[config.mk]
export PLATFORM = ihp-sg13g2
export DESIGN_NAME = bus3_arbiter
export DESIGN_NICKNAME = d
export VERILOG_FILES = /design/src/rtl/bus3_arb_pkg.sv /design/src/rtl/rr_pick3.sv /design/src/rtl/bus3_arbiter.sv
export SDC_FILE = /design/constraint.sdc
export NUM_CORES = 1
export LEC_CHECK = 0
export BUFFER_PORTS_ARGS = -buffer_cell sg13g2_buf_2
export CORE_AREA = 20 20 119 122
export DETAILED_ROUTE_END_ITERATION = 10
export DIE_AREA = 0 0 139 142
export HOLD_SLACK_MARGIN = 0.08
export PLACE_DENSITY = 0.76
export SYNTH_ARGS = -nofsm -noshare
export SYNTH_HDL_FRONTEND = slang
export SYNTH_SLANG_ARGS = --single-unit
[constraint.sdc]
create_clock -name clk -period 1.7 [get_ports clk]
set_input_delay 0.17 -clock clk [delete_from_list [all_inputs] [get_ports clk]]
set_output_delay 0.17 -clock clk [all_outputs]
set_load 0.02 [all_outputs]
[src/rtl/bus3_arb_pkg.sv]
// bus3_arb_pkg -- shared constants and types for the 3-requester arbiter.
//
// Contents:
//   NUM_REQ   number of requesters (3)
//   SEL_W     width of the requester select (2)
//   HOLD_W    width of the per-grant hold counter (MAX_HOLD is 1..15)
//   STAT_W    width of the optional per-requester transfer counters
//   state_e   arbiter FSM encoding (IDLE / GRANT)
//   next_idx  round-robin successor of a requester index (wraps 2 -> 0)
package bus3_arb_pkg;

    localparam int NUM_REQ = 3;
    localparam int SEL_W   = 2;
    localparam int HOLD_W  = 4;
    localparam int STAT_W  = 16;

    typedef enum logic {
        IDLE  = 1'b0,
        GRANT = 1'b1
    } state_e;

    // Successor index modulo NUM_REQ; index 3 is never produced.
    function automatic logic [SEL_W-1:0] next_idx(input logic [SEL_W-1:0] i);
        return (i >= SEL_W'(NUM_REQ - 1)) ? '0 : i + SEL_W'(1);
    endfunction

endpackage

[src/rtl/rr_pick3.sv]
// rr_pick3 -- combinational round-robin picker for three requesters.
//
// Ports:
//   req   [2:0]  input   request vector, bit n = requester n pending
//   ptr   [1:0]  input   highest-priority index (search starts here, wraps 2->0)
//   valid        output  at least one request is pending
//   idx   [1:0]  output  first requesting index at or after ptr (0 when !valid)
module rr_pick3
    import bus3_arb_pkg::*;
(
    input  logic [NUM_REQ-1:0] req,
    input  logic [SEL_W-1:0]   ptr,
    output logic               valid,
    output logic [SEL_W-1:0]   idx
);

    int j;

    // Walk the priority order from lowest to highest priority so the last
    // hit (the one closest to ptr) wins.
    always_comb begin
        valid = |req;
        idx   = '0;
        j     = 0;
        for (int k = NUM_REQ - 1; k >= 0; k--) begin
            j = (int'(ptr) + k) % NUM_REQ;
            if (req[j]) begin
                idx = SEL_W'(j);
            end
        end
    end

endmodule

[src/rtl/bus3_arbiter.sv]
// bus3_arbiter -- round-robin arbiter steering three requesters onto one
// registered output word with a valid/ready handshake.
//
// Parameters:
//   DATA_W    requester / output data width
//   MAX_HOLD  max consecutive transfers per grant (1..15)
//
// Ports:
//   clk, rst_n            clock, asynchronous active-low reset
//   req0..req2            requester n has a word pending
//   d0..d2     [DATA_W]   requester n data (stable while reqn && !ackn)
//   ack0..ack2            one-cycle pulse: requester n's word was accepted
//   sel        [1:0]      registered grant index (0..2) for the datapath mux
//   m          [DATA_W]   registered output word
//   m_valid               m holds an unaccepted word
//   m_ready               downstream accepts m this cycle
//   gnt_cnt0..2 [16]      transfers per requester, wrapping
//                         (only with BUS3_ARB_STATS_EN defined)
//
// Build option: define BUS3_ARB_STATS_EN to add the gnt_cnt* counters.
module bus3_arbiter
    import bus3_arb_pkg::*;
#(
    parameter int DATA_W   = 16,
    parameter int MAX_HOLD = 4
) (
    input  logic              clk,
    input  logic              rst_n,
    input  logic              req0,
    input  logic              req1,
    input  logic              req2,
    input  logic [DATA_W-1:0] d0,
    input  logic [DATA_W-1:0] d1,
    input  logic [DATA_W-1:0] d2,
    output logic              ack0,
    output logic              ack1,
    output logic              ack2,
    output logic [SEL_W-1:0]  sel,
    output logic [DATA_W-1:0] m,
    output logic              m_valid,
    input  logic              m_ready
`ifdef BUS3_ARB_STATS_EN
    ,
    output logic [STAT_W-1:0] gnt_cnt0,
    output logic [STAT_W-1:0] gnt_cnt1,
    output logic [STAT_W-1:0] gnt_cnt2
`endif
);

    state_e              state_q, state_d;
    logic [SEL_W-1:0]    ptr_q,   ptr_d;
    logic [SEL_W-1:0]    sel_q,   sel_d;
    logic [DATA_W-1:0]   m_q,     m_d;
    logic                mv_q,    mv_d;
    logic [HOLD_W-1:0]   hold_q,  hold_d;
    logic [NUM_REQ-1:0]  ack_q,   ack_d;

    logic [NUM_REQ-1:0]  req_v;
    logic [SEL_W-1:0]    pick_ptr;
    logic                pick_valid;
    logic [SEL_W-1:0]    pick_idx;
    logic [DATA_W-1:0]   pick_data;
    logic [DATA_W-1:0]   cur_data;
    logic                xfer;

    assign req_v = {req2, req1, req0};
    assign xfer  = mv_q & m_ready;

    // While granted, the picker only matters when the grant ends, and then
    // the search starts just past the current owner. From IDLE it starts at
    // the stored pointer. One picker serves both cases.
    assign pick_ptr = (state_q == GRANT) ? next_idx(sel_q) : ptr_q;

    rr_pick3 u_pick (
        .req   (req_v),
        .ptr   (pick_ptr),
        .valid (pick_valid),
        .idx   (pick_idx)
    );

    // 3:1 data muxes: one for a fresh grant, one for a hold reload.
    always_comb begin
        pick_data = d0;
        case (pick_idx)
            2'd1:    pick_data = d1;
            2'd2:    pick_data = d2;
            default: pick_data = d0;
        endcase
    end

    always_comb begin
        cur_data = d0;
        case (sel_q)
            2'd1:    cur_data = d1;
            2'd2:    cur_data = d2;
            default: cur_data = d0;
        endcase
    end

    // Next-state / output logic.
    always_comb begin
        state_d = state_q;
        ptr_d   = ptr_q;
        sel_d   = sel_q;
        m_d     = m_q;
        mv_d    = mv_q;
        hold_d  = hold_q;
        ack_d   = '0;

        case (state_q)
            IDLE: begin
                if (pick_valid) begin
                    sel_d   = pick_idx;
                    m_d     = pick_data;
                    mv_d    = 1'b1;
                    hold_d  = HOLD_W'(1);
                    state_d = GRANT;
                end
            end

            GRANT: begin
                // Without a transfer everything holds: a committed word is
                // never retracted, whatever the requesters do.
                if (xfer) begin
                    ack_d = NUM_REQ'(1) << sel_q;
                    if (req_v[sel_q] && (hold_q < HOLD_W'(MAX_HOLD))) begin
                        m_d    = cur_data;
                        hold_d = hold_q + HOLD_W'(1);
                    end else begin
                        ptr_d = next_idx(sel_q);
                        if (pick_valid) begin
                            sel_d  = pick_idx;
                            m_d    = pick_data;
                            hold_d = HOLD_W'(1);
                        end else begin
                            mv_d    = 1'b0;
                            hold_d  = '0;
                            state_d = IDLE;
                        end
                    end
                end
            end

            default: begin
                state_d = IDLE;
                mv_d    = 1'b0;
            end
        endcase
    end

    always_ff @(posedge clk or negedge rst_n) begin
        if (!rst_n) begin
            state_q <= IDLE;
            ptr_q   <= '0;
            sel_q   <= '0;
            m_q     <= '0;
            mv_q    <= 1'b0;
            hold_q  <= '0;
            ack_q   <= '0;
        end else begin
            state_q <= state_d;
            ptr_q   <= ptr_d;
            sel_q   <= sel_d;
            m_q     <= m_d;
            mv_q    <= mv_d;
            hold_q  <= hold_d;
            ack_q   <= ack_d;
        end
    end

    assign sel     = sel_q;
    assign m       = m_q;
    assign m_valid = mv_q;
    assign ack0    = ack_q[0];
    assign ack1    = ack_q[1];
    assign ack2    = ack_q[2];

`ifdef BUS3_ARB_STATS_EN
    logic [NUM_REQ-1:0][STAT_W-1:0] cnt_q;

    // Counts accepted words per requester; wraps naturally at 2^16.
    always_ff @(posedge clk or negedge rst_n) begin
        if (!rst_n) begin
            cnt_q <= '0;
        end else if (xfer) begin
            cnt_q[sel_q] <= cnt_q[sel_q] + STAT_W'(1);
        end
    end

    assign gnt_cnt0 = cnt_q[0];
    assign gnt_cnt1 = cnt_q[1];
    assign gnt_cnt2 = cnt_q[2];
`endif

endmodule

==> results.txt, run 1 <==
* Max Clk Rate: 0.664 GHz
- In this run the count of I/O pins placed on the die edge is 76.
- Data required time of the worst path: 1770 ps
* Setup CP Type: flip-flop to flip-flop
* Final-report max-slew violation count: 0
* Total power divided by cell area: 664 nW/um2
- Setup repair after global routing missed its margin: no
* Run status: finished, final reports clean
- TritonCTS Buffers: 5
- Pre-CTS worst setup slack: 234 ps
- Global routing finished with a remaining overflow of 0.
* Largest stage delay on the critical path: 260 ps
* Number of buffers added for setup after CTS: 0
- The number of nets in the synthesized netlist is 385.
- Share of post-route cells with drive strength above 1: 20.1%
- Number of H-tree levels: 2
- In this run the clock root is driven by a buf_4.
- The final layout contains routed wiring with a total length of 11300 um.
- Cell count after placement: 423
* Initial standard-cell utilization of the core: 47.1%
- Setup slack closes at 194 ps.
- Max-fanout violation count: 0
* Endpoints failing hold: 0
- Total power of the final layout: 3.54 mW
- HPWL after detailed placement: 9300 um
* Worst setup SP type: flip-flop
- Dividing the detail-routed wire length by the instance count gives 26.4 um.
- Final-report setup violation count: 0
- Port Buffers: 75
- Area Growth Syn to Fin: 16.9%
- Share of the core filled with cells in the final layout: 55.1%
- Setup TNS after final layout: 0 ps
- Synthesis produced 331 cells.
- The worst setup path is captured at a flip-flop.
* Via count normalized by instance count: 6.53
- The number of antenna violations at the first check in global routing is 0.
* Max-slew headroom at the worst pin: 88.7%
- In this run the worst hold path is classified as input pin to async pin.
- Post-detailed-route count of antenna-violating nets: 0
* Critical-path top delay cell: dfrbpq_1
* Final weighted congestion in routability-driven placement: 0.525
* Most numerous cell on the critical path: buf_1
* Transition time at the pin with the least slew margin: 284 ps
- Portion of the post-synthesis area used by sequential elements: 30.1%
- # hold bufs at CTS: 0
* Peak supply drop: 0.00643 V
- Vias after detailed routing: 2793
* First-pass iteration count of the detailed router: 4
- The synthesized netlist contains 26 unique library cells.
- The synthesized design contains 28 register bits.
- In this run the cell area measured after placement is 5260 um2.
- Insertion delay to the later sink of the worst-skew pair: 200 ps
* Largest net degree at the start of global routing: 9
- Dividing the final minimum period by the clock period gives 88.6%.
- Average cell area after synthesis: 13.8 um2
* Number of global-route vias before repair: 2780
* Standard-cell row count: 26
- After clock tree synthesis, the repair step resized 0 gates.
- Data arrival at the endpoint of the critical path: 1580 ps
* Final non-filler cell total: 428
* Highest-count cells in the layout ignoring fill and taps: buf_2, buf_1, nand2_1
- Leakage power of the design: 297 nW
- Overall Global Routing Usage: 7.85%
- The first global-routing pass estimated 17700 um of wire.
* Core region area: 9670 um2
* Post-layout min period: 1510 ps
* Cell-by-cell listing of the critical path: buf_1 -> buf_1 -> buf_1 -> mux2_1 -> nand2_1 -> o21ai_1 -> a221oi_1 -> a22oi_1
- Die outline width: 139 um
* Area of the mapped netlist: 4560 um2
- The net count of the finished layout is 484.
- After detailed routing, the number of remaining DRC violations is 0.
- The floorplan step set the die height to 142 um.
* Number of violations reported at the end of detailed-routing iteration 0: 198
* Final instance area: 5330 um2
* Crit path max fanout: 8
* Number of maximum-capacitance constraint violations: 0
- TritonCTS clock tree: built
- For the final database, setup skew stands at 11.7 ps.
- Clock Pin Slew Worst Setup and Hold Paths: 50 ps
- Counting every sink on the clock net gives 28.
- The library cell used most frequently in the layout, excluding fill and tap cells, is buf_2.
* Number of tap instances: 0
- YS warnings: 1
- 0 antenna diodes ended up in the layout.
- Worst hold slack: 203 ps
* DIE AREA: 19700 um2
- Maximum clock insertion buffer count: 2
-- final timing paths --
check / start / to / slack, ps / cells past startpoint
max in group asynchronous: rst_n / m[4] / 1070 / 3
hold reg to reg: ptr_q[0] / ptr_q[0] / 310 / 2
setup / recovery: sel[1] / m[15] / 190 / 8
hold / removal: rst_n / hold_q[1] / 200 / 1
min in group clk: d1[2] / m[2] / 240 / 3
setup reg to reg: sel[1] / m[15] / 190 / 8
-- cells by family after synthesis --
logic type | count (synthesis) | share of synthesized area [%]
DFF | 28 | 30.1
and+or+nand+nor | 129 | 24.2
buffers and inverters | 39 | 8.08
muxes | 34 | 13.5
AOI/OAI and AO/OA | 101 | 24.1
-- flip-flops by register name, indices dropped and copies added, names as in the netlist --
| register | cells |
|---|---|
| ack_q | 3 |
| hold_q | 3 |
| m | 16 |
| m_valid | 1 |
| ptr_q | 2 |
| sel | 2 |
| state_q | 1 |
-- layer usage --
| metal | track usage, % | up-vias | routed length, um |
|---|---|---|---|
| Metal1 | - | 1420 | - |
| Metal2 | 19.9 | 1246 | 5510 |
| Metal3 | 12.3 | 127 | 5160 |
| Metal4 | 0.194 | 0 | 656 |
| Metal5 | 0 | - | 0 |
-- worst max-delay path: cells and delay by family (launching register included) --
| family | cells | cell delay [ps] |
|---|---|---|
| compound gates | 3 | 280 |
| simple gates | 1 | 40 |
| mux | 1 | 190 |
| buf+inv | 3 | 610 |
| flops | 1 | 260 |
-- cell usage after synthesis (all sizes together) --
cell	instances	area share (%)
nand3b	1	0.28
or3	1	0.28
nand2	36	5.7
and3	1	0.28
o21ai	32	6.4
buf	27	6.6
a21oi	26	5.2
nand2b	16	3.2
nand3	24	4.8
or2	3	0.60
a22oi	12	2.9
nor2b	3	0.68
nor3	3	0.76
mux2	34	14
inv	12	1.4
a21o	3	0.84
dfrbpq	28	30
and2	21	4.2
a221oi	28	8.9
nor2	20	3.4
-- cell type report --
cell class	instances	area, um2
clock buffer	5	72.6
timing repair buffer	119	1000
multi-input combinational	264	2820
fill	577	4340
inverter	12	65.3
sequential	28	1370
-- power breakdown --
part           switching (mW)  internal, mW
sequential              0.139          1.29
clock                   0.138         0.109
combinational            1.06         0.804
total                    1.34          2.20
Power figures use the tool's default switching activity.
==> run 2, diff against run 1 <==
SETUP_SLACK_MARGIN = 0.2   (was default)
==> results.txt, run 2 (synthesis results as in run 1) <==
- The kind of cell with the highest combined delay along the critical path is compound AO/OA/AOI/OAI gates.
- Area Growth Syn to Fin: 17.5%
- The worst hold margin is 204 ps (+1.47 ps).
* Transition time at the pin with the least slew margin: 280 ps (-4.47 ps)
* Post-detailed-route count of antenna-violating nets: 0 (unchanged)
- Clock tree sinks: 28 (unchanged)
* Overall Global Routing Usage: 7.85% (unchanged)
- The filler cell count was 573 (-0.69%).
- The post-layout worst setup margin was 251 ps (+56.7 ps).
- The signal on the critical path passes through or2_1 -> a22oi_1 -> buf_2 -> buf_1 -> mux2_1 -> mux2_1 -> o21ai_1 -> a22oi_1.
- Flip-flop count of the largest register, all copies and words added: 16 (unchanged)
- Share of the core filled with cells in the final layout: 55.4% (+0.30 points)
- Initial antenna violation count: 0 (unchanged)
- The placed instance area was 5260 um2 (unchanged).
* Worst setup SP type: flip-flop
- The data required time at the worst endpoint is 1780 ps (about the same).
- Final instance area: 5360 um2 (+0.54%)
- The length of routed Metal4 wiring is 722 um (+10%).
- Min-Delay Path Class: input pin to async pin
- Data arrival at the endpoint of the critical path: 1530 ps (-50 ps)
* Wire length on Metal3: 5130 um (-0.41%)
* Max-slew headroom at the worst pin: 88.8% (+0.18 points)
- Vias after detailed routing: 2802 (+0.32%)
* Clock Pin Slew Worst Setup and Hold Paths: 60 ps (about the same)
* Critical path buffers and inverters: 2 (-1)
* Number of inserted diodes: 0 (unchanged)
- HPWL after detailed placement: 9300 um (unchanged)
- Critical-path top delay cell: dfrbpq_1
- In this run the worst setup path begins at sel[1].
* Post-layout min period: 1450 ps (-56.7 ps)
- Setup repair after global routing left no endpoint under its margin.
* Final-report setup violation count: 0 (unchanged)
- Number of violations reported at the end of detailed-routing iteration 0: 240 (+21%)
- The number of I/O port buffers was 75 (unchanged).
* Launch point of the worst reg-to-reg path: sel[1]
* Share of post-route cells with drive strength above 1: 20.9% (+0.79 points)
* Total Routed Length: 11300 um (+0.25%)
* Final-report max-slew violation count: 0 (unchanged)
- Wire length of the first global-routing pass: 17700 um (unchanged)
- The DRC violations left is 0 (unchanged).
* Worst-case clock skew: 11.7 ps (-0.00220 ps)
- The total core area came to 9670 um2 (unchanged).
- The wire length per cell after detailed routing is 26.3 um (-0.45%).
* Number of tap instances: 0 (unchanged)
* Count of pins on the block boundary: 76 (unchanged)
* Die outline width: 139 um (unchanged)
- The chip height was 142 um (unchanged).
- Number of maximum-capacitance constraint violations: 0 (unchanged)
* Peak supply drop: 0.00570 V (-11%)
- Setup CP Type: flip-flop to flip-flop
- Total power of the final layout: 3.56 mW (+0.69%)
- The setup TNS after final layout is 0 ps (unchanged).
- Global-route congestion overflow total: 0 (unchanged)
- First-pass iteration count of the detailed router: 4 (unchanged)
- The total power per unit cell area is 665 nW/um2 (+0.14%).
- The count of standard-cell rows was 26 (unchanged).
* Highest-count cells in the layout ignoring fill and taps: buf_2, buf_1, nand2_1
- Most common library cell in the layout ignoring fill and taps: buf_2
- TritonCTS Buffers: 5 (unchanged)
- STA classifies the critical path endpoint as a flip-flop.
- Pre-CTS worst setup slack: 234 ps (unchanged)
- The maximum fanout count along the critical path is 6 (-2).
* Wire length on Metal2: 5490 um (-0.40%)
* Clk root buf: buf_4
- Run status: finished, final reports clean
* TritonCTS clock tree: built
- The effective utilization at floorplan is 47.1% (unchanged).
* Number of H-tree levels: 2 (unchanged)
- The number of standard cells in the final layout excluding fillers came to 431 (+0.70%).
- The leakage dissipation was 296 nW (-0.33%).
- The number of nets at the end of the flow is 487 (+0.62%).
- The area of the die is 19700 um2 (unchanged).
- The clock network latency to the later pin of the worst-skew pair is 200 ps (about the same).
- The number of hold violations in the final report was 0 (unchanged).
- Cell count after placement: 423 (unchanged)
* Max-fanout violation count: 0 (unchanged)
- The largest stage delay on the critical path was 240 ps (-20 ps).
* Max Clk Rate: 0.690 GHz (+3.9%)
- The final worst-path cycle share came to 85.2% (-3.3 points).
- The routability congestion estimate was 0.525 (unchanged).
* Largest net degree at the start of global routing: 9 (unchanged)
* Maximum clock insertion buffer count: 2 (unchanged)
- Via count normalized by instance count: 6.50 (-0.38%)
- The number of global-route vias before repair was 2780 (unchanged).
## run 2: report_power, final
group          total [mW]  switching [mW]  internal, mW
logic                1.89            1.06         0.824
registers            1.43           0.138          1.29
clock network       0.249           0.140         0.109
## run 2: path summary, 6_finish.rpt
kind                             end  slack, ps  cells after the start
hold reg to reg                m[12]        310                      2
hold / removal             hold_q[1]        200                      1
setup reg to reg                m[1]        250                      8
min in group clk                m[2]        240                      3
max in group asynchronous       m[4]       1070                      3
setup / recovery                m[1]        250                      8
## run 2: timing repair
| action | in CTS | in global routing |
|---|---|---|
| gates resized for setup | 0 | 3 |
| hold buffers | 0 | 0 |
| setup endpoints to repair | 0 | 15 |
| setup buffers | 0 | 3 |
## run 2: metal layers
metal | part of all wire (%) | track usage (%) | vias up
Metal1 | - | - | 1426
Metal2 | 48 | 19.9 | 1245
Metal3 | 45 | 12.3 | 129
Metal5 | 0.035 | 0 | -
Metal4 | 6.4 | 0.194 | 2
## run 2: layout make-up
cell class	instances	area [um2]	share of cell area (%)
multi-input cells	264	2820	52.6
repair buffers	122	1030	19.2
flip-flops and latches	28	1370	25.6
inverters	12	65.3	1.22
clock buffers	5	72.6	1.35
## run 2: worst reg2reg max path, stage by stage (launching register included)
cell      delay (ps)
dfrbpq_1         240
or2_1            160
a22oi_1          140
buf_2            140
buf_1            160
mux2_1           190
mux2_1           120
o21ai_1          100
a22oi_1           70
